This run uses the ASAP7 PDK with modified .lib files. The gates' delay, capacitance and power values were changed, so the results differ from those of the original ASAP7. The other PDK files (.lef, .gds, wire RC) are unchanged.

$ cat config.mk
export PLATFORM = asap7
export DESIGN_NAME = register_dump_unit
export DESIGN_NICKNAME = d
export VERILOG_FILES = /design/src/rtl/register_dump_unit.sv
export SDC_FILE = /design/constraint.sdc
export NUM_CORES = 1
export LEC_CHECK = 0
export BC_NLDM_LIB_FILES = /design/modified/asap7sc7p5t_AO_RVT_FF_nldm_211120.lib /design/modified/asap7sc7p5t_INVBUF_RVT_FF_nldm_220122.lib /design/modified/asap7sc7p5t_OA_RVT_FF_nldm_211120.lib /design/modified/asap7sc7p5t_SIMPLE_RVT_FF_nldm_211120.lib /design/modified/asap7sc7p5t_SEQ_RVT_FF_nldm_220123.lib
export BUFFER_PORTS_ARGS = -buffer_cell BUFx2_ASAP7_75t_R
export CORE_MARGIN = 1.2
export CORE_UTILIZATION = 40
export CORNER = BC
export DETAILED_ROUTE_END_ITERATION = 12
export GPL_TIMING_DRIVEN = 0
export PLACE_DENSITY_LB_ADDON = 0.3
export SLEW_MARGIN = 40
export SYNTH_ARGS = -nofsm -noshare
export SYNTH_HDL_FRONTEND = slang
export SYNTH_SLANG_ARGS = --single-unit
$ cat constraint.sdc
# times in ps, capacitances in fF
create_clock -name i_clock -period 565 [get_ports i_clock]
set_input_delay 28.25 -clock i_clock [delete_from_list [all_inputs] [get_ports i_clock]]
set_output_delay 28.25 -clock i_clock [all_outputs]
set_load 5 [all_outputs]
$ cat src/rtl/register_dump_unit.sv
// Debug-side register dump engine: walks the register file's debug read port
// and streams every word MSB-first as bytes over a valid/ready interface.
module register_dump_unit #(
    parameter int NB_DATA        = 32,
    parameter int NB_REG_ADDRESS = 5,
    parameter int NB_BYTE        = 8,
    parameter int N_REGS         = 32
) (
    input  logic                      i_clock,
    input  logic                      i_reset,
    input  logic                      i_start,
    input  logic [NB_DATA-1:0]        i_dato_de_debug,
    output logic [NB_REG_ADDRESS-1:0] o_direc_de_lectura_de_debug,
    output logic [NB_BYTE-1:0]        o_tx_data,
    output logic                      o_tx_valid,
    input  logic                      i_tx_ready,
    output logic                      o_busy,
    output logic                      o_done
);

    localparam int N_BYTES  = NB_DATA / NB_BYTE;
    localparam int NB_COUNT = (N_BYTES > 1) ? $clog2(N_BYTES) : 1;
    localparam logic [NB_COUNT-1:0]       LAST_BYTE = NB_COUNT'(N_BYTES - 1);
    localparam logic [NB_REG_ADDRESS-1:0] LAST_REG  = NB_REG_ADDRESS'(N_REGS - 1);

    typedef enum logic [1:0] {
        IDLE,
        ADDR,
        SEND,
        DONE
    } state_t;

    state_t                    state;
    logic [NB_REG_ADDRESS-1:0] reg_index;
    logic [NB_COUNT-1:0]       byte_count;
    logic [NB_DATA-1:0]        shift_reg;
    logic                      tx_valid;
    logic                      busy;
    logic                      done;
    logic                      transfer;

    assign transfer = tx_valid & i_tx_ready;

    // Valid, busy and done are registered alongside the state so every output
    // comes straight from a flop; the shift register empties itself to zero.
    always_ff @(posedge i_clock) begin
        if (i_reset) begin
            state      <= IDLE;
            reg_index  <= '0;
            byte_count <= '0;
            shift_reg  <= '0;
            tx_valid   <= 1'b0;
            busy       <= 1'b0;
            done       <= 1'b0;
        end else begin
            case (state)
                IDLE: begin
                    done <= 1'b0;
                    if (i_start) begin
                        reg_index <= '0;
                        busy      <= 1'b1;
                        state     <= ADDR;
                    end
                end
                ADDR: begin
                    shift_reg  <= i_dato_de_debug;
                    byte_count <= '0;
                    tx_valid   <= 1'b1;
                    state      <= SEND;
                end
                SEND: begin
                    if (transfer) begin
                        shift_reg <= shift_reg << NB_BYTE;
                        if (byte_count == LAST_BYTE) begin
                            tx_valid <= 1'b0;
                            if (reg_index == LAST_REG) begin
                                done  <= 1'b1;
                                state <= DONE;
                            end else begin
                                reg_index <= reg_index + 1'b1;
                                state     <= ADDR;
                            end
                        end else begin
                            byte_count <= byte_count + 1'b1;
                        end
                    end
                end
                DONE: begin
                    done  <= 1'b0;
                    busy  <= 1'b0;
                    state <= IDLE;
                end
                default: begin
                    state <= IDLE;
                end
            endcase
        end
    end

    // Outside ADDR the address simply keeps the last index; the sink ignores it.
    assign o_direc_de_lectura_de_debug = reg_index;
    assign o_tx_data                   = shift_reg[NB_DATA-1 -: NB_BYTE];
    assign o_tx_valid                  = tx_valid;
    assign o_busy                      = busy;
    assign o_done                      = done;

endmodule

$ cat asap7_excerpts/config.mk
# Excerpt of asap7/config.mk
# A value set with ?= is a default, which the design's own settings replace.
export DONT_USE_CELLS          = *x1p*_ASAP7* *xp*_ASAP7*
export DONT_USE_CELLS          += SDF* ICG*
export IO_PLACER_H             ?= M4
export IO_PLACER_V             ?= M5
export MIN_ROUTING_LAYER       ?= M2
export MIN_CLK_ROUTING_LAYER   ?= M4
export MAX_ROUTING_LAYER       ?= M7
$ cat asap7_excerpts/tech.lef
# Excerpt of asap7/lef/asap7_tech_1x_201209.lef
LAYER M2
  TYPE ROUTING ;
  DIRECTION HORIZONTAL ;
  WIDTH 0.018 ;
  PITCH 0.045 0.036 ;
END M2
LAYER M3
  TYPE ROUTING ;
  DIRECTION VERTICAL ;
  PITCH 0.036 ;
  WIDTH 0.018 ;
END M3
LAYER M4
  TYPE ROUTING ;
  DIRECTION HORIZONTAL ;
  PITCH 0.048 ;
  WIDTH 0.024 ;
END M4
LAYER M5
  TYPE ROUTING ;
  DIRECTION VERTICAL ;
  PITCH 0.048 ;
  WIDTH 0.024 ;
END M5
LAYER M6
  TYPE ROUTING ;
  DIRECTION HORIZONTAL ;
  PITCH 0.064 ;
  WIDTH 0.032 ;
END M6
LAYER M7
  TYPE ROUTING ;
  DIRECTION VERTICAL ;
  PITCH 0.064 ;
  WIDTH 0.032 ;
  TYPE ROUTING ;
  DIRECTION VERTICAL ;
END M7
# Excerpt of asap7/lef/asap7sc7p5t_28_R_1x_220121a.lef
SITE asap7sc7p5t
  CLASS CORE ;
  SIZE 0.054 BY 0.270 ;
END asap7sc7p5t
$ cat asap7_excerpts/setRC.tcl
# Excerpt of asap7/setRC.tcl
# kohm/um and fF/um, for estimates until the routed wires are extracted.
set_layer_rc -layer M2 -resistance 4.62311E-02 -capacitance 1.84542E-01
set_layer_rc -layer M3 -resistance 3.63251E-02 -capacitance 1.53955E-01
set_layer_rc -layer M4 -resistance 2.03083E-02 -capacitance 1.89434E-01
set_layer_rc -layer M5 -resistance 1.93005E-02 -capacitance 1.71593E-01
set_layer_rc -layer M6 -resistance 1.18619E-02 -capacitance 1.76146E-01
set_layer_rc -layer M7 -resistance 1.25311E-02 -capacitance 1.47030E-01
set_wire_rc -signal -resistance 3.23151E-02 -capacitance 1.73323E-01
set_wire_rc -clock -resistance 5.13971E-02 -capacitance 1.44549E-01
$ cat asap7_excerpts/modified/cells.lib
/* modified .lib (not the original values) */
/* Excerpt of the modified library that the flow read. Cells: for some kinds of gate, the type with
   the most instances after synthesis (run 1). Some cells of the worst setup path after layout (run
   1) are included. Delay tables are given for some arcs of that path, cut to the rows and columns
   near its slews and loads. Where several tables fit an arc's edges, the slowest sets its delay;
   tables that set no delay on this path are left out. The other tables are samples, cut to their
   first index points. Units and nominal conditions, the same in each file, are given once.
   Everything else is left out. */
/* /design/modified/asap7sc7p5t_AO_RVT_FF_nldm_211120.lib (modified) */
library (asap7sc7p5t_AO_RVT_FF_nldm_211120) {
  delay_model : table_lookup;
  capacitive_load_unit (1,ff);
  leakage_power_unit : "1pW";
  time_unit : "1ps";
  voltage_unit : "1V";
  input_threshold_pct_fall : 50;
  input_threshold_pct_rise : 50;
  nom_voltage : 0.77;
  output_threshold_pct_fall : 50;
  output_threshold_pct_rise : 50;
  slew_lower_threshold_pct_fall : 10;
  slew_lower_threshold_pct_rise : 10;
  slew_upper_threshold_pct_fall : 90;
  slew_upper_threshold_pct_rise : 90;
  lu_table_template (delay_template_7x7_x1) {
    variable_1 : input_net_transition;
    variable_2 : total_output_net_capacitance;
  }
  power_lut_template (power_template_7x7_x1) {
    variable_1 : input_transition_time;
    variable_2 : total_output_net_capacitance;
  }
  cell (AOI211x1_ASAP7_75t_R) {
    area : 0.17496;
    leakage_power () {
      value : 31.6207;
    }
    pin (Y) {
      direction : output;
      function : "(!A1 * !B * !C) + (!A2 * !B * !C)";
      timing () {
        related_pin : "B";
        timing_sense : negative_unate;
        timing_type : combinational;
        when : "(!A1 * A2 * !C)";
        cell_rise (delay_template_7x7_x1) {
          index_1 ("5, 10, 20");
          index_2 ("0.72, 1.44");
          values ( \
            "10.8388, 14.0818", \
            "12.1628, 15.4248", \
            "14.3355, 18.0017" \
          );
        }
      }
      internal_power () {
        related_pin : "C";
        when : "(!A1 * !A2 * !B)";
        rise_power (power_template_7x7_x1) {
          index_1 ("5, 10");
          index_2 ("0.72, 1.44, 2.88");
          values ( \
            "0.364187, 0.370538, 0.376258", \
            "0.356064, 0.360376, 0.366271" \
          );
        }
      }
    }
    pin (A1) {
      direction : input;
      capacitance : 0.622724;
    }
    pin (A2) {
      direction : input;
      capacitance : 0.67796;
    }
    pin (B) {
      direction : input;
      capacitance : 0.66305;
    }
    pin (C) {
      direction : input;
      capacitance : 0.720582;
    }
  }
}
/* /design/modified/asap7sc7p5t_INVBUF_RVT_FF_nldm_220122.lib (modified) */
library (asap7sc7p5t_INVBUF_RVT_FF_nldm_211120) {
  lu_table_template (delay_template_7x7_x1) {
    variable_1 : input_net_transition;
    variable_2 : total_output_net_capacitance;
  }
  cell (BUFx2_ASAP7_75t_R) {
    area : 0.0729;
    leakage_power () {
      value : 68.7131;
    }
    pin (Y) {
      direction : output;
      function : "A";
    }
    pin (A) {
      direction : input;
      capacitance : 0.427011;
    }
  }
  cell (BUFx4f_ASAP7_75t_R) {
    area : 0.11664;
    pin (Y) {
      direction : output;
      function : "A";
      timing () {
        related_pin : "A";
        timing_sense : positive_unate;
        timing_type : combinational;
        cell_rise (delay_template_7x7_x1) {
          index_1 ("10, 20, 40");
          index_2 ("5.76, 11.52, 23.04, 46.08");
          values ( \
            "27.329, 34.2825, 47.491, 73.5055", \
            "31.7974, 38.7203, 51.882, 77.9364", \
            "37.8812, 44.9577, 58.1669, 84.052" \
          );
        }
      }
    }
    pin (A) {
      direction : input;
      capacitance : 0.806563;
    }
  }
  cell (INVx1_ASAP7_75t_R) {
    area : 0.04374;
    leakage_power () {
      value : 30.3331;
    }
    pin (Y) {
      direction : output;
      function : "!A";
    }
    pin (A) {
      direction : input;
      capacitance : 0.663205;
    }
  }
  cell (INVx2_ASAP7_75t_R) {
    area : 0.05832;
    pin (Y) {
      direction : output;
      function : "!A";
      timing () {
        related_pin : "A";
        timing_sense : negative_unate;
        timing_type : combinational;
        cell_fall (delay_template_7x7_x1) {
          index_1 ("40, 80");
          index_2 ("1.44, 2.88, 5.76, 11.52");
          values ( \
            "14.1997, 20.3308, 29.586, 43.445", \
            "17.5445, 25.6782, 37.9791, 56.9233" \
          );
        }
      }
    }
    pin (A) {
      direction : input;
      capacitance : 1.28084;
    }
  }
}
/* /design/modified/asap7sc7p5t_OA_RVT_FF_nldm_211120.lib (modified) */
library (asap7sc7p5t_OA_RVT_FF_nldm_211120) {
  lu_table_template (delay_template_7x7_x1) {
    variable_1 : input_net_transition;
    variable_2 : total_output_net_capacitance;
  }
  power_lut_template (power_template_7x7_x1) {
    variable_1 : input_transition_time;
    variable_2 : total_output_net_capacitance;
  }
  cell (OA211x2_ASAP7_75t_R) {
    area : 0.11664;
    leakage_power () {
      value : 108.771;
    }
    pin (Y) {
      direction : output;
      function : "(A1 * B * C) + (A2 * B * C)";
      timing () {
        related_pin : "C";
        timing_sense : positive_unate;
        timing_type : combinational;
        when : "(A1 * A2 * B)";
        cell_fall (delay_template_7x7_x1) {
          index_1 ("10, 20");
          index_2 ("1.44, 2.88, 5.76");
          values ( \
            "29.8174, 32.8518, 37.6641", \
            "33.2294, 36.2689, 41.0654" \
          );
        }
      }
      internal_power () {
        related_pin : "C";
        when : "(!A1 * A2 * B)";
        rise_power (power_template_7x7_x1) {
          index_1 ("5, 10, 20");
          index_2 ("1.44, 2.88, 5.76");
          values ( \
            "0.188659, 0.193591, 0.201182", \
            "0.18691, 0.191675, 0.199331", \
            "0.184738, 0.188764, 0.191112" \
          );
        }
      }
    }
    pin (A1) {
      direction : input;
      capacitance : 0.443756;
    }
    pin (A2) {
      direction : input;
      capacitance : 0.467744;
    }
    pin (B) {
      direction : input;
      capacitance : 0.358354;
    }
    pin (C) {
      direction : input;
      capacitance : 0.366754;
    }
  }
}
/* /design/modified/asap7sc7p5t_SIMPLE_RVT_FF_nldm_211120.lib (modified) */
library (asap7sc7p5t_SIMPLE_RVT_FF_nldm_250407) {
  lu_table_template (delay_template_7x7) {
    variable_1 : input_net_transition;
    variable_2 : total_output_net_capacitance;
  }
  cell (AND2x2_ASAP7_75t_R) {
    area : 0.08748;
    cell_leakage_power : 83.1644;
    leakage_power () {
      value : 83.1644;
    }
    pin (Y) {
      direction : output;
      function : "(A * B)";
      timing () {
        related_pin : "A";
        timing_sense : positive_unate;
        timing_type : combinational;
        cell_rise (delay_template_7x7) {
          index_1 ("5, 10, 20");
          index_2 ("1.44, 2.88, 5.76");
          values ( \
            "17.7384, 20.7757, 26.0151", \
            "18.9223, 21.9568, 27.1893", \
            "21.0354, 24.0859, 29.3339" \
          );
        }
      }
    }
    pin (A) {
      direction : input;
      capacitance : 0.424145;
    }
    pin (B) {
      direction : input;
      capacitance : 0.432758;
    }
  }
  cell (NAND2x1_ASAP7_75t_R) {
    area : 0.08748;
    cell_leakage_power : 61.3392;
    leakage_power () {
      value : 61.3392;
    }
    pin (Y) {
      direction : output;
      function : "(!A) + (!B)";
    }
    pin (A) {
      direction : input;
      capacitance : 0.981872;
    }
    pin (B) {
      direction : input;
      capacitance : 0.9833;
    }
  }
  cell (NAND2x2_ASAP7_75t_R) {
    area : 0.1458;
    pin (Y) {
      direction : output;
      function : "(!A) + (!B)";
      timing () {
        related_pin : "A";
        timing_sense : negative_unate;
        timing_type : combinational;
        cell_rise (delay_template_7x7) {
          index_1 ("10, 20, 40, 80");
          index_2 ("1.44, 2.88, 5.76");
          values ( \
            "10.0965, 12.2888, 16.5455", \
            "13.2032, 15.8273, 20.2683", \
            "17.6876, 21.0624, 26.8534", \
            "24.2796, 28.6738, 36.2867" \
          );
        }
      }
    }
    pin (A) {
      direction : input;
      capacitance : 1.91017;
    }
    pin (B) {
      direction : input;
      capacitance : 2.0218;
    }
  }
  cell (NOR2x1_ASAP7_75t_R) {
    area : 0.08748;
    cell_leakage_power : 28.8999;
    leakage_power () {
      value : 28.8999;
    }
    pin (Y) {
      direction : output;
      function : "(!A * !B)";
      timing () {
        related_pin : "A";
        timing_sense : negative_unate;
        timing_type : combinational;
        cell_rise (delay_template_7x7) {
          index_1 ("5, 10, 20");
          index_2 ("0.72, 1.44");
          values ( \
            "8.64918, 11.0573", \
            "10.2028, 12.6877", \
            "12.2043, 15.167" \
          );
        }
      }
    }
    pin (A) {
      direction : input;
      capacitance : 1.00228;
    }
    pin (B) {
      direction : input;
      capacitance : 1.01585;
    }
  }
  cell (OR4x1_ASAP7_75t_R) {
    area : 0.10206;
    cell_leakage_power : 54.6321;
    leakage_power () {
      value : 54.6321;
    }
    pin (Y) {
      direction : output;
      function : "(A) + (B) + (C) + (D)";
      timing () {
        related_pin : "A";
        timing_sense : positive_unate;
        timing_type : combinational;
        cell_rise (delay_template_7x7) {
          index_1 ("5, 10");
          index_2 ("0.72, 1.44, 2.88");
          values ( \
            "13.7947, 16.6429, 21.9845", \
            "15.7657, 18.6173, 23.9746" \
          );
        }
      }
    }
    pin (A) {
      direction : input;
      capacitance : 0.532113;
    }
    pin (B) {
      direction : input;
      capacitance : 0.497052;
    }
    pin (C) {
      direction : input;
      capacitance : 0.495991;
    }
    pin (D) {
      direction : input;
      capacitance : 0.510659;
    }
  }
}
/* /design/modified/asap7sc7p5t_SEQ_RVT_FF_nldm_220123.lib (modified) */
library (asap7sc7p5t_SEQ_RVT_FF_nldm_220123) {
  lu_table_template (delay_template_7x7) {
    variable_1 : input_net_transition;
    variable_2 : total_output_net_capacitance;
  }
  power_lut_template (passive_power_template_7x1) {
    variable_1 : input_transition_time;
  }
  cell (DFFHQNx1_ASAP7_75t_R) {
    area : 0.2916;
    leakage_power () {
      value : 137.135;
    }
    pin (QN) {
      direction : output;
      function : "IQN";
      timing () {
        related_pin : "CLK";
        timing_sense : non_unate;
        timing_type : rising_edge;
        cell_rise (delay_template_7x7) {
          index_1 ("40, 80, 160");
          index_2 ("2.88, 5.76, 11.52");
          values ( \
            "59.4492, 70.2073, 89.0363", \
            "65.1425, 75.9022, 94.7192", \
            "72.5305, 83.3014, 102.136" \
          );
        }
      }
    }
    pin (CLK) {
      direction : input;
      capacitance : 0.386287;
      internal_power () {
        when : "(!D * !QN)";
        fall_power (passive_power_template_7x1) {
          index_1 ("5, 10");
          values ( \
            "0.912422, 0.905057" \
          );
        }
      }
    }
    pin (D) {
      direction : input;
      capacitance : 0.459799;
    }
    ff (IQN,IQNN) {
      clocked_on : "CLK";
      next_state : "!D";
    }
  }
}
The following results are with the modified .lib, not the original.
The excerpt's cells in the synthesized netlist (run 1)
{"lib_cell": "DFFHQNx1", "count": 44, "total_area_um2": 12.830}
{"lib_cell": "NAND2x1", "count": 28, "total_area_um2": 2.449}
{"lib_cell": "INVx1", "count": 28, "total_area_um2": 1.225}
{"lib_cell": "AOI211x1", "count": 25, "total_area_um2": 4.374}
{"lib_cell": "OA211x2", "count": 24, "total_area_um2": 2.799}
{"lib_cell": "BUFx2", "count": 19, "total_area_um2": 1.385}
{"lib_cell": "AND2x2", "count": 10, "total_area_um2": 0.875}
{"lib_cell": "OR4x1", "count": 4, "total_area_um2": 0.408}
{"lib_cell": "BUFx4f", "count": 2, "total_area_um2": 0.233}
{"lib_cell": "NOR2x1", "count": 2, "total_area_um2": 0.175}
{"lib_cell": "INVx2", "count": 2, "total_area_um2": 0.117}
{"lib_cell": "NAND2x2", "count": 1, "total_area_um2": 0.146}
{"lib_cell": "types not in the excerpt (19)", "count": 50, "total_area_um2": 5.365}
{"lib_cell": "all cells", "count": 239, "total_area_um2": 32.382}

Slew, load and delay along the final worst setup path (run 1)
With extracted wires. A load is pins plus wire; the timer also models wire resistance, so a delay can differ from the table's value at that load.
{"block": "layout_path_start", "kind": "register to register", "launch_clk_at_ps": 64.0}
{"lib_cell": "DFFHQNx1", "pins": "CLK->QN", "edges": "rise->rise", "wire_delay_in_ps": 0.0, "input_slew_ps": 41.3, "load_cap_fF": 4.43, "cell_delay_ps": 65.1, "out_arrival_ps": 129.1}
{"lib_cell": "INVx2", "pins": "A->Y", "edges": "rise->fall", "wire_delay_in_ps": 0.6, "input_slew_ps": 42.4, "load_cap_fF": 3.71, "cell_delay_ps": 23.2, "out_arrival_ps": 153.0}
{"lib_cell": "NAND2x2", "pins": "A->Y", "edges": "fall->rise", "wire_delay_in_ps": 0.3, "input_slew_ps": 30.4, "load_cap_fF": 2.06, "cell_delay_ps": 16.8, "out_arrival_ps": 170.0}
{"lib_cell": "BUFx4f", "pins": "A->Y", "edges": "rise->rise", "wire_delay_in_ps": 0.2, "input_slew_ps": 17.7, "load_cap_fF": 8.14, "cell_delay_ps": 33.3, "out_arrival_ps": 203.5}
{"lib_cell": "BUFx4f", "pins": "A->Y", "edges": "rise->rise", "wire_delay_in_ps": 0.6, "input_slew_ps": 26.9, "load_cap_fF": 12.10, "cell_delay_ps": 39.9, "out_arrival_ps": 244.0}
{"lib_cell": "NAND2x1", "pins": "B->Y", "edges": "rise->fall", "wire_delay_in_ps": 4.0, "input_slew_ps": 40.3, "load_cap_fF": 0.68, "cell_delay_ps": 9.6, "out_arrival_ps": 257.6}
{"lib_cell": "OA211x2", "pins": "C->Y", "edges": "fall->fall", "wire_delay_in_ps": 0.1, "input_slew_ps": 12.9, "load_cap_fF": 0.73, "cell_delay_ps": 29.3, "out_arrival_ps": 287.0}
{"lib_cell": "AOI211x1", "pins": "B->Y", "edges": "fall->rise", "wire_delay_in_ps": 0.0, "input_slew_ps": 9.7, "load_cap_fF": 0.56, "cell_delay_ps": 11.3, "out_arrival_ps": 298.4}
{"block": "layout_capture", "t_arrival_ps": 298.4, "required_ps": 614.8, "path_slack_ps": 316.4}

The following results are with the modified .lib, not the original.
==> results of run 1 <==
==> final timing paths <==
path | start | endpoint | slack [ps] | depth (start not counted)
min reg2reg | shift_reg[13] | shift_reg[13] | 47 | 1
max reg2reg | state[1] | shift_reg[14] | 316 | 7
max | state[1] | shift_reg[14] | 316 | 7
min | i_dato_de_debug[18] | shift_reg[18] | 3 | 4
==> kinds of logic (layout without fill, tap and decap cells) <==
family,Yosys count,in the layout,share of synthesized area (%)
AOI/OAI and AO/OA,77,77,31.5
buffers and inverters,57,146,11.1
DFF,44,44,39.6
and+or+nand+nor,61,61,17.8
==> cell usage in the layout (no fill, tap or decap) <==
cell      count
OAI21x1       4
NAND2x1      28
OR3x2         1
INVx1        28
AND2x2       10
BUFx2       106
BUFx4f        2
AOI211x1     25
BUFx6f        2
OR4x1         4
OR5x1         1
OA21x2       10
AO21x1        3
AND2x4        1
AOI21x1       2
BUFx3         3
OR3x1         3
AND4x1        1
INVx4         1
OR2x6         1
OA211x2      24
AO21x2        1
DFFHQNx1     44
NAND2x2       1
AND3x1        3
NOR2x1        2
AO32x1        8
NAND3x1       1
BUFx24        1
INVx2         3
OR2x2         3
AND4x2        1
==> where the power goes <==
part	switching, uW	leakage (uW)	total [uW]	internal, uW
combinational	30.6	0.0133	62.9	32.3
clock	30.7	0.000563	61.9	31.2
sequential	5.28	0.00653	171	166
total	66.5	0.0204	296	229
==> routing by layer <==
layer	part of all wire, %	global-route usage [%]
M2	43	13.0
M6	0	0
M4	6.6	2.16
M7	0	0
M3	45	11.5
M5	5.3	2.37
==> stage by stage <==
stage               cell area [um2]  utilization [%]  setup slack [ps]
global placement               38.0             49.3               323
CTS                            40.8             53.0               319
finish                         41.1             53.4               316
detailed placement             38.0             49.3               323
floorplan                      32.4                -               345
global route                   41.1             53.4               309
==> cell type report <==
type | count | area, um2
fillers | 439 | 35.9
multi-input cells | 138 | 16.0
flip-flops and latches | 44 | 12.8
repair buffers | 82 | 5.98
plain buffers | 26 | 2.17
well taps | 64 | 1.87
inverters | 31 | 1.43
clock buffers | 6 | 0.802
clock inverters | 1 | 0.0583
==> worst max-delay path: stages, from the launching register on <==
cell and delay (ps):
DFFHQNx1 65, INVx2 23, NAND2x2 17, BUFx4f 33
BUFx4f 40, NAND2x1 10, OA211x2 29, AOI211x1 11
==> Yosys cell counts <==
library cell	n	share of area, %
AOI211x1	25	14
AND2x4	1	0.45
OAI21x1	4	1.4
DFFHQNx1	44	40
INVx1	28	3.8
NAND2x2	1	0.45
AO32x1	8	2.9
NAND3x1	1	0.50
OR2x6	1	0.54
OR3x1	3	0.81
AO21x1	3	0.81
OA211x2	24	8.6
OR5x1	1	0.36
OR2x2	3	0.81
NAND2x1	28	7.6
BUFx6f	2	0.90
NOR2x1	2	0.54
BUFx3	3	0.81
BUFx2	19	4.3
AND3x1	3	0.81
INVx4	1	0.27
AND2x2	10	2.7
OR4x1	4	1.3
INVx2	2	0.36
OA21x2	10	3.2
AOI21x1	2	0.72
AND4x1	1	0.32
AO21x2	1	0.32
AND4x2	1	0.36
BUFx4f	2	0.72
OR3x2	1	0.32
==> results.yml, run 1 <==
status:
  status: "finished clean"
synthesis:
  synthCells: 239
  yosys_warnings: 1
  ys_seq_area_share_pct: 39.6
  synth.distinct_cells: 31
  ys_seq_elements: 44
  syn_area_per_cell_um2: 0.135
  syn_area_um2: 32.4
  synth_nets: 275
sta:
  fmaxAchievable_ghz: 4.02
  fin_hold_ws_ps: 2.76
  period_needed_ps: 249
  rsz0062_at_grt: "no"
  worst_slew_pin_slew_ps: 65.7
  finalCritPeriodShare_pct: 44.0
  finalHoldViolCount: 0
  slew_headroom_pct: 79.5
  setup_violations: 0
  tns_ps: 0
  skew_ps: 4.87
  drv_slew: 0
detailed_routing:
  vias_per_cell: 5.97
  drt-total-wl_um: 607
  wl_m3_um: 276
  drtPass1Iterations: 2
  final_antenna_net_count: 0
  route.m4.wl_um: 40
  wl_per_cell_um: 1.55
  wl_m2_um: 258
  drc: 0
  num_vias: 2341
  drt-initial-drc-count: 33
die:
  die-area_um2: 130
  dieWidth_um: 11.4
  rows: 32
  fp.dieH_um: 11.4
  boundaryPins: 52
  start_util_pct: 42.1
  core-area_um2: 77.0
layout:
  num-nets-final: 364
  antennaDiodeCount: 0
  largest_reg_flops: 32
  drive_gt1_share_pct: 52.1
  fin_cells: 392
  syn_to_final_growth_pct: 26.9
clock_network:
  hold_buffers: 27
  path_clk_slew_ps: 41
  cts_setup_buffers: 0
  clockBufferDepth: 2
  tritoncts: "done"
  clock_latency_ps: 64
  cts_buffers: 5
  htreeDepth: 2
  cts.sinks: 44
  cts_resized: 0
  root_buffer: "BUFx2"
power_and_ir_drop:
  ir_drop_v: 0.00183
  power.density_mw_per_mm2: 7200
  power_uw: 296
  leakagePower_uw: 0.0204
global_routing:
  grt_pass1_vias: 2283
  grt_max_degree: 14
  grt_remaining_overflow: 0
  grt.total_usage_pct: 5.97
  grt_pass1_wl_um: 986
setup_path:
  cp.arrival_ps: 298
  cp-start-kind: "flop"
  worstSetupPathType: "reg2reg"
  endpoint_kind: "flop"
  critical_path_required_ps: 615
  cp_max_fo: 10
job:
  drv_cap: 0
place:
  dpl.hpwl_um: 467
  place_inst: 354
  port_buffers: 51
  place.gp.congestion: 0.527
hold_path:
  hp-class: "in2reg"
Power figures use the tool's default switching activity.
==> inputs of run 2 (changes only) <==
==> constraint.sdc (replaced) <==
# times in ps, capacitances in fF
create_clock -name i_clock -period 220 [get_ports i_clock]
set_input_delay 11 -clock i_clock [delete_from_list [all_inputs] [get_ports i_clock]]
set_output_delay 11 -clock i_clock [all_outputs]
set_load 5 [all_outputs]
The following results are with the modified .lib, not the original.
==> results.yml, run 2 (synthesized netlist as in run 1, its figures left out) <==
status:
  status: "finished with violations"
  violations: "negative setup slack"
place:
  place_inst: 354
  dpl.hpwl_um: 467
  port_buffers: 51
  place.gp.congestion: 0.527
setup_path:
  cp_max_fo: 8
  worstSetupPathType: "reg2reg"
  rr_endpoint: "shift_reg[24]"
  rr_startpoint: "state[0]"
  cp-start-kind: "flop"
  cp.arrival_ps: 273
  endpoint_kind: "flop"
  worst-r2r-cell-count: 7
  regToRegSetupSlack_ps: -4
  critical_path_required_ps: 270
die:
  die-area_um2: 130
  dieWidth_um: 11.4
  rows: 32
  fp.dieH_um: 11.4
  start_util_pct: 42.1
  boundaryPins: 52
  core-area_um2: 77.0
layout:
  mostFrequentLayoutCell: "BUFx2"
  fin_cells: 413
  drive_gt1_share_pct: 55.6
  num-nets-final: 385
  largest_reg_flops: 32
  antennaDiodeCount: 0
  mostFrequentLayoutCells: "BUFx2, DFFHQNx1, INVx1, NAND2x1, AOI211x1"
  syn_to_final_growth_pct: 35.5
power_and_ir_drop:
  ir_drop_v: 0.00485
  power.density_mw_per_mm2: 17900
  power_uw: 787
  leakagePower_uw: 0.0232
job:
  drv_cap: 0
clock_network:
  root_buffer: "BUFx2"
  clock_latency_ps: 64
  clockBufferDepth: 2
  cts.sinks: 44
  cts_buffers: 5
  htreeDepth: 2
  tritoncts: "done"
  path_clk_slew_ps: 41
sta:
  skew_ps: 5.17
  drv_slew: 0
  finalHoldViolCount: 0
  period_needed_ps: 224
  fmaxAchievable_ghz: 4.47
  setup_violations: 19
  setup_ws_ps: -3.53
  rsz0062_at_grt: "yes"
  worst_slew_pin_slew_ps: 52.7
  finalCritPeriodShare_pct: 102
  slew_headroom_pct: 83.5
global_routing:
  grt_pass1_wl_um: 1030
  grt_pass1_vias: 2365
  grt_remaining_overflow: 0
  grt_max_degree: 14
  grt.total_usage_pct: 6.25
detailed_routing:
  drt-total-wl_um: 646
  drtPass1Iterations: 2
  drc: 0
  vias_per_cell: 5.89
  final_antenna_net_count: 0
  wl_per_cell_um: 1.56
  num_vias: 2434
  drt-initial-drc-count: 34
hold_path:
  hold_depth: 4
  whs_endpoint: "shift_reg[5]"
  hp-class: "in2reg"
  hp-start: "i_dato_de_debug[5]"
[run 2: worst max-delay path by stage]
stage	startpoint	end	cells after the start
3_3_place_gp	state[1]	shift_reg[7]	6
2_1_floorplan	o_direc_de_lectura_de_debug[1]	o_direc_de_lectura_de_debug[1]	6
3_5_place_dp	state[1]	shift_reg[4]	6
5_1_grt	state[0]	shift_reg[27]	7
4_1_cts	state[0]	shift_reg[27]	7
6_report	state[0]	shift_reg[24]	7
[run 2: metrics by stage]
stage | setup WS [ps] | area (um2) | setup TNS, ps | utilization, % | hold WS [ps]
6_report | -3.53 | 43.9 | -39.0 | 57.0 | 2.78
5_1_grt | -8.43 | 43.9 | -145 | 57.0 | 0.263
4_1_cts | -0.941 | 42.8 | -7.93 | 55.6 | 0.596
3_5_place_dp | -21.8 | 38.0 | -397 | 49.3 | 43.9
3_3_place_gp | -21.9 | 38.0 | -390 | 49.3 | 43.8
2_1_floorplan | 0.250 | 32.4 | 0 | - | 23.6
[run 2: per-layer routing]
layer,vias up,wire [um],global-route usage (%)
M7,-,0,0
M6,0,0,0
M5,0,30,2.27
M4,28,40,2.19
M3,92,302,12.4
M2,1271,272,13.5
M1,1043,-,-
[run 2: what timing repair did]
item | CTS | global route
gates resized for setup | 23 | 6
pin swaps | 3 | 4
hold buffers | 35 | 5
setup buffers | 6 | 4
hold endpoints to repair | 39 | 5
gates cloned | 2 | 1
setup endpoints to repair | 37 | 32
[run 2: layout make-up]
type                            instances  area [um2]
Timing Repair Buffer                  104        8.00
Fill cell                             433        33.1
Clock buffer                            6       0.802
Inverter                               31        1.46
Buffer                                 25        2.83
Tap cell                               64        1.87
Clock inverter                          1      0.0583
Multi-Input combinational cell        138        16.0
Sequential cell                        44        12.8
[run 2: worst max-delay path, stage by stage, from the launching register on]
cell and delay [ps]:
DFFHQNx1 51, BUFx6f 29, INVx6 9, AND2x4 20, OR2x6 31, BUFx12f 26, OA211x2 27, AOI211x1 12
[run 2: power breakdown]
group / internal, uW / switching (uW) / leakage [uW]
clock network: 80.2 / 79.2 / 0.000563
registers: 426 / 13.1 / 0.00657
logic: 104 / 84.7 / 0.0160
total: 610 / 177 / 0.0232
==> inputs of run 3 (changes only) <==
--- a/config.mk
+++ b/config.mk
@@ -5,6 +5,7 @@
 export SDC_FILE = /design/constraint.sdc
 export NUM_CORES = 1
 export LEC_CHECK = 0
+export ABC_AREA = 1
 export BC_NLDM_LIB_FILES = /design/modified/asap7sc7p5t_AO_RVT_FF_nldm_211120.lib /design/modified/asap7sc7p5t_INVBUF_RVT_FF_nldm_220122.lib /design/modified/asap7sc7p5t_OA_RVT_FF_nldm_211120.lib /design/modified/asap7sc7p5t_SIMPLE_RVT_FF_nldm_211120.lib /design/modified/asap7sc7p5t_SEQ_RVT_FF_nldm_220123.lib
 export BUFFER_PORTS_ARGS = -buffer_cell BUFx2_ASAP7_75t_R
 export CORE_MARGIN = 1.2
The following results are with the modified .lib, not the original.
==> results.yml, run 3 <==
detailed_routing:
  num_vias: 2638
  drt-total-wl_um: 643
  vias_per_cell: 5.65
  drc: 0
  drt-initial-drc-count: 28
  final_antenna_net_count: 0
  drtPass1Iterations: 2
  wl_per_cell_um: 1.38
place:
  place.gp.congestion: 0.519
  dpl.hpwl_um: 493
  pre_cts_ws_ps: -21.3
  port_buffers: 50
setup_path:
  cp_max_fo: 10
  crit_chain: "BUFx6f > NOR2x2 > INVx2 > OAI21x1 > INVx2 > BUFx3 > OA21x2"
  cp_common_cell: "INVx2"
  endpoint_kind: "flop"
  worstSetupPathType: "reg2reg"
  critPathMaxStageDelay_ps: 51
  slowest_stage: "DFFHQNx1"
  cp-start-kind: "flop"
  critical_path_required_ps: 274
  cp.arrival_ps: 267
clock_network:
  path_clk_slew_ps: 38
  htreeDepth: 2
  clockBufferDepth: 2
  cts.sinks: 44
  cts_buffers: 5
  root_buffer: "BUFx2"
  clock_latency_ps: 63
  tritoncts: "done"
synthesis:
  yosysMostFrequentCell: "OA21x2"
  ys_seq_area_share_pct: 37.5
  synth_commonest_cells: "OA21x2, NOR2x1, DFFHQNx1"
  async_reset_ff_share_pct: 0
  synth_nets: 310
  syn_area_um2: 34.2
  syn_area_per_cell_um2: 0.125
  synth_ff_type: "DFFHQNx1"
  yosys_warnings: 1
  synth_top_area_share_pct: 37.5
  ys_seq_elements: 44
  ys_top_cells_by_area: "DFFHQNx1, OA21x2, NOR2x1, AOI21x1, AO21x1"
  synthCells: 274
  yosysTopAreaCell: "DFFHQNx1"
  synth.distinct_cells: 20
sta:
  setup_ws_ps: 7.46
  slew_headroom_pct: 79.5
  setup_violations: 0
  skew_ps: 4.00
  rsz0062_at_grt: "yes"
  worst_slew_pin_slew_ps: 65.5
  fmaxAchievable_ghz: 4.71
  tns_ps: 0
  finalHoldViolCount: 0
  finalCritPeriodShare_pct: 96.6
  drv_slew: 0
  period_needed_ps: 213
global_routing:
  grt.total_usage_pct: 5.95
  grt_remaining_overflow: 0
  grt_max_degree: 14
  grt_pass1_vias: 2468
  grt_pass1_wl_um: 1070
die:
  start_util_pct: 41.8
  die-area_um2: 136
  core-area_um2: 81.8
  rows: 33
  boundaryPins: 52
  dieWidth_um: 11.6
  fp.dieH_um: 11.6
job:
  drv_cap: 0
layout:
  mostFrequentLayoutCell: "BUFx2"
  drive_gt1_share_pct: 53.1
  antennaDiodeCount: 0
  fin_util_pct: 56.2
  num-nets-final: 437
  mostFrequentLayoutCells: "BUFx2, OA21x2, NOR2x1, DFFHQNx1, AO21x1"
  syn_to_final_growth_pct: 34.5
  largest_reg_flops: 32
power_and_ir_drop:
  ir_drop_v: 0.00489
  leakagePower_uw: 0.0226
  power.density_mw_per_mm2: 18300
status:
  status: "finished clean"
hold_path:
  hp-class: "in2reg"
## run 3: final timing paths
kind                       start            end  slack [ps]  depth (start not counted)
max                     state[0]  shift_reg[26]           7                          7
min reg2reg        byte_count[1]  byte_count[1]          42                          1
max reg2reg             state[0]  shift_reg[26]           7                          7
min          i_dato_de_debug[15]  shift_reg[15]           3                          4
## run 3: repair_timing
item / 4_1_cts / 5_1_grt
setup endpoints to repair: 26 / 16
hold buffers: 58 / 10
resized for setup: 6 / 3
hold endpoints to repair: 37 / 10
pin swaps: 1 / 1
setup buffers: 2 / 0
## run 3: where the power goes
part	total (uW)	internal (uW)	switching, uW
Sequential	455	437	18.0
Clock	158	80.1	78.2
Combinational	231	118	112
Total	844	635	209
## run 3: kinds of logic (layout without fill, tap and decap cells)
logic type	after synthesis	count (layout)	share of synthesized area (%)
DFF	44	44	37.5
AOI/OAI and AO/OA	105	105	31.9
buffers and inverters	49	176	9.12
and+or+nand+nor	76	76	21.5
## run 3: per-layer routing
layer	vias to the layer above	routed length (um)	track usage, %
M2	1367	254	13.1
M4	25	54	2.00
M3	105	302	11.6
M1	1141	-	-
M6	0	0	0
M5	0	31	2.25
M7	-	0	0
## run 3: cell type report
class                   count  area [um2]
multi-input cells         181        18.3
fillers                   461        35.8
repair buffers            120        8.78
flip-flops and latches     44        12.8
inverters                  24        1.18
well taps                  66        1.92
clock inverters             1      0.0583
plain buffers              25        2.11
clock buffers               6       0.802
## run 3: stage by stage
step	power [uW]	instances	hold slack, ps	cell area, um2
after floorplan	636	274	17.0	34.2
after global placement	672	390	40.7	39.8
after detailed placement	674	390	41.4	39.8
after CTS	842	457	0.0302	45.2
after global routing	869	467	0.386	46.0
final	844	467	3.11	46.0
## run 3: critical path: cells and delay by family, from the launching register on
family                 cells  cell delay, ps
buffers and inverters      4              99
DFF                        1              51
AOI/OAI and AO/OA          2              36
and+or+nand+nor            1              16
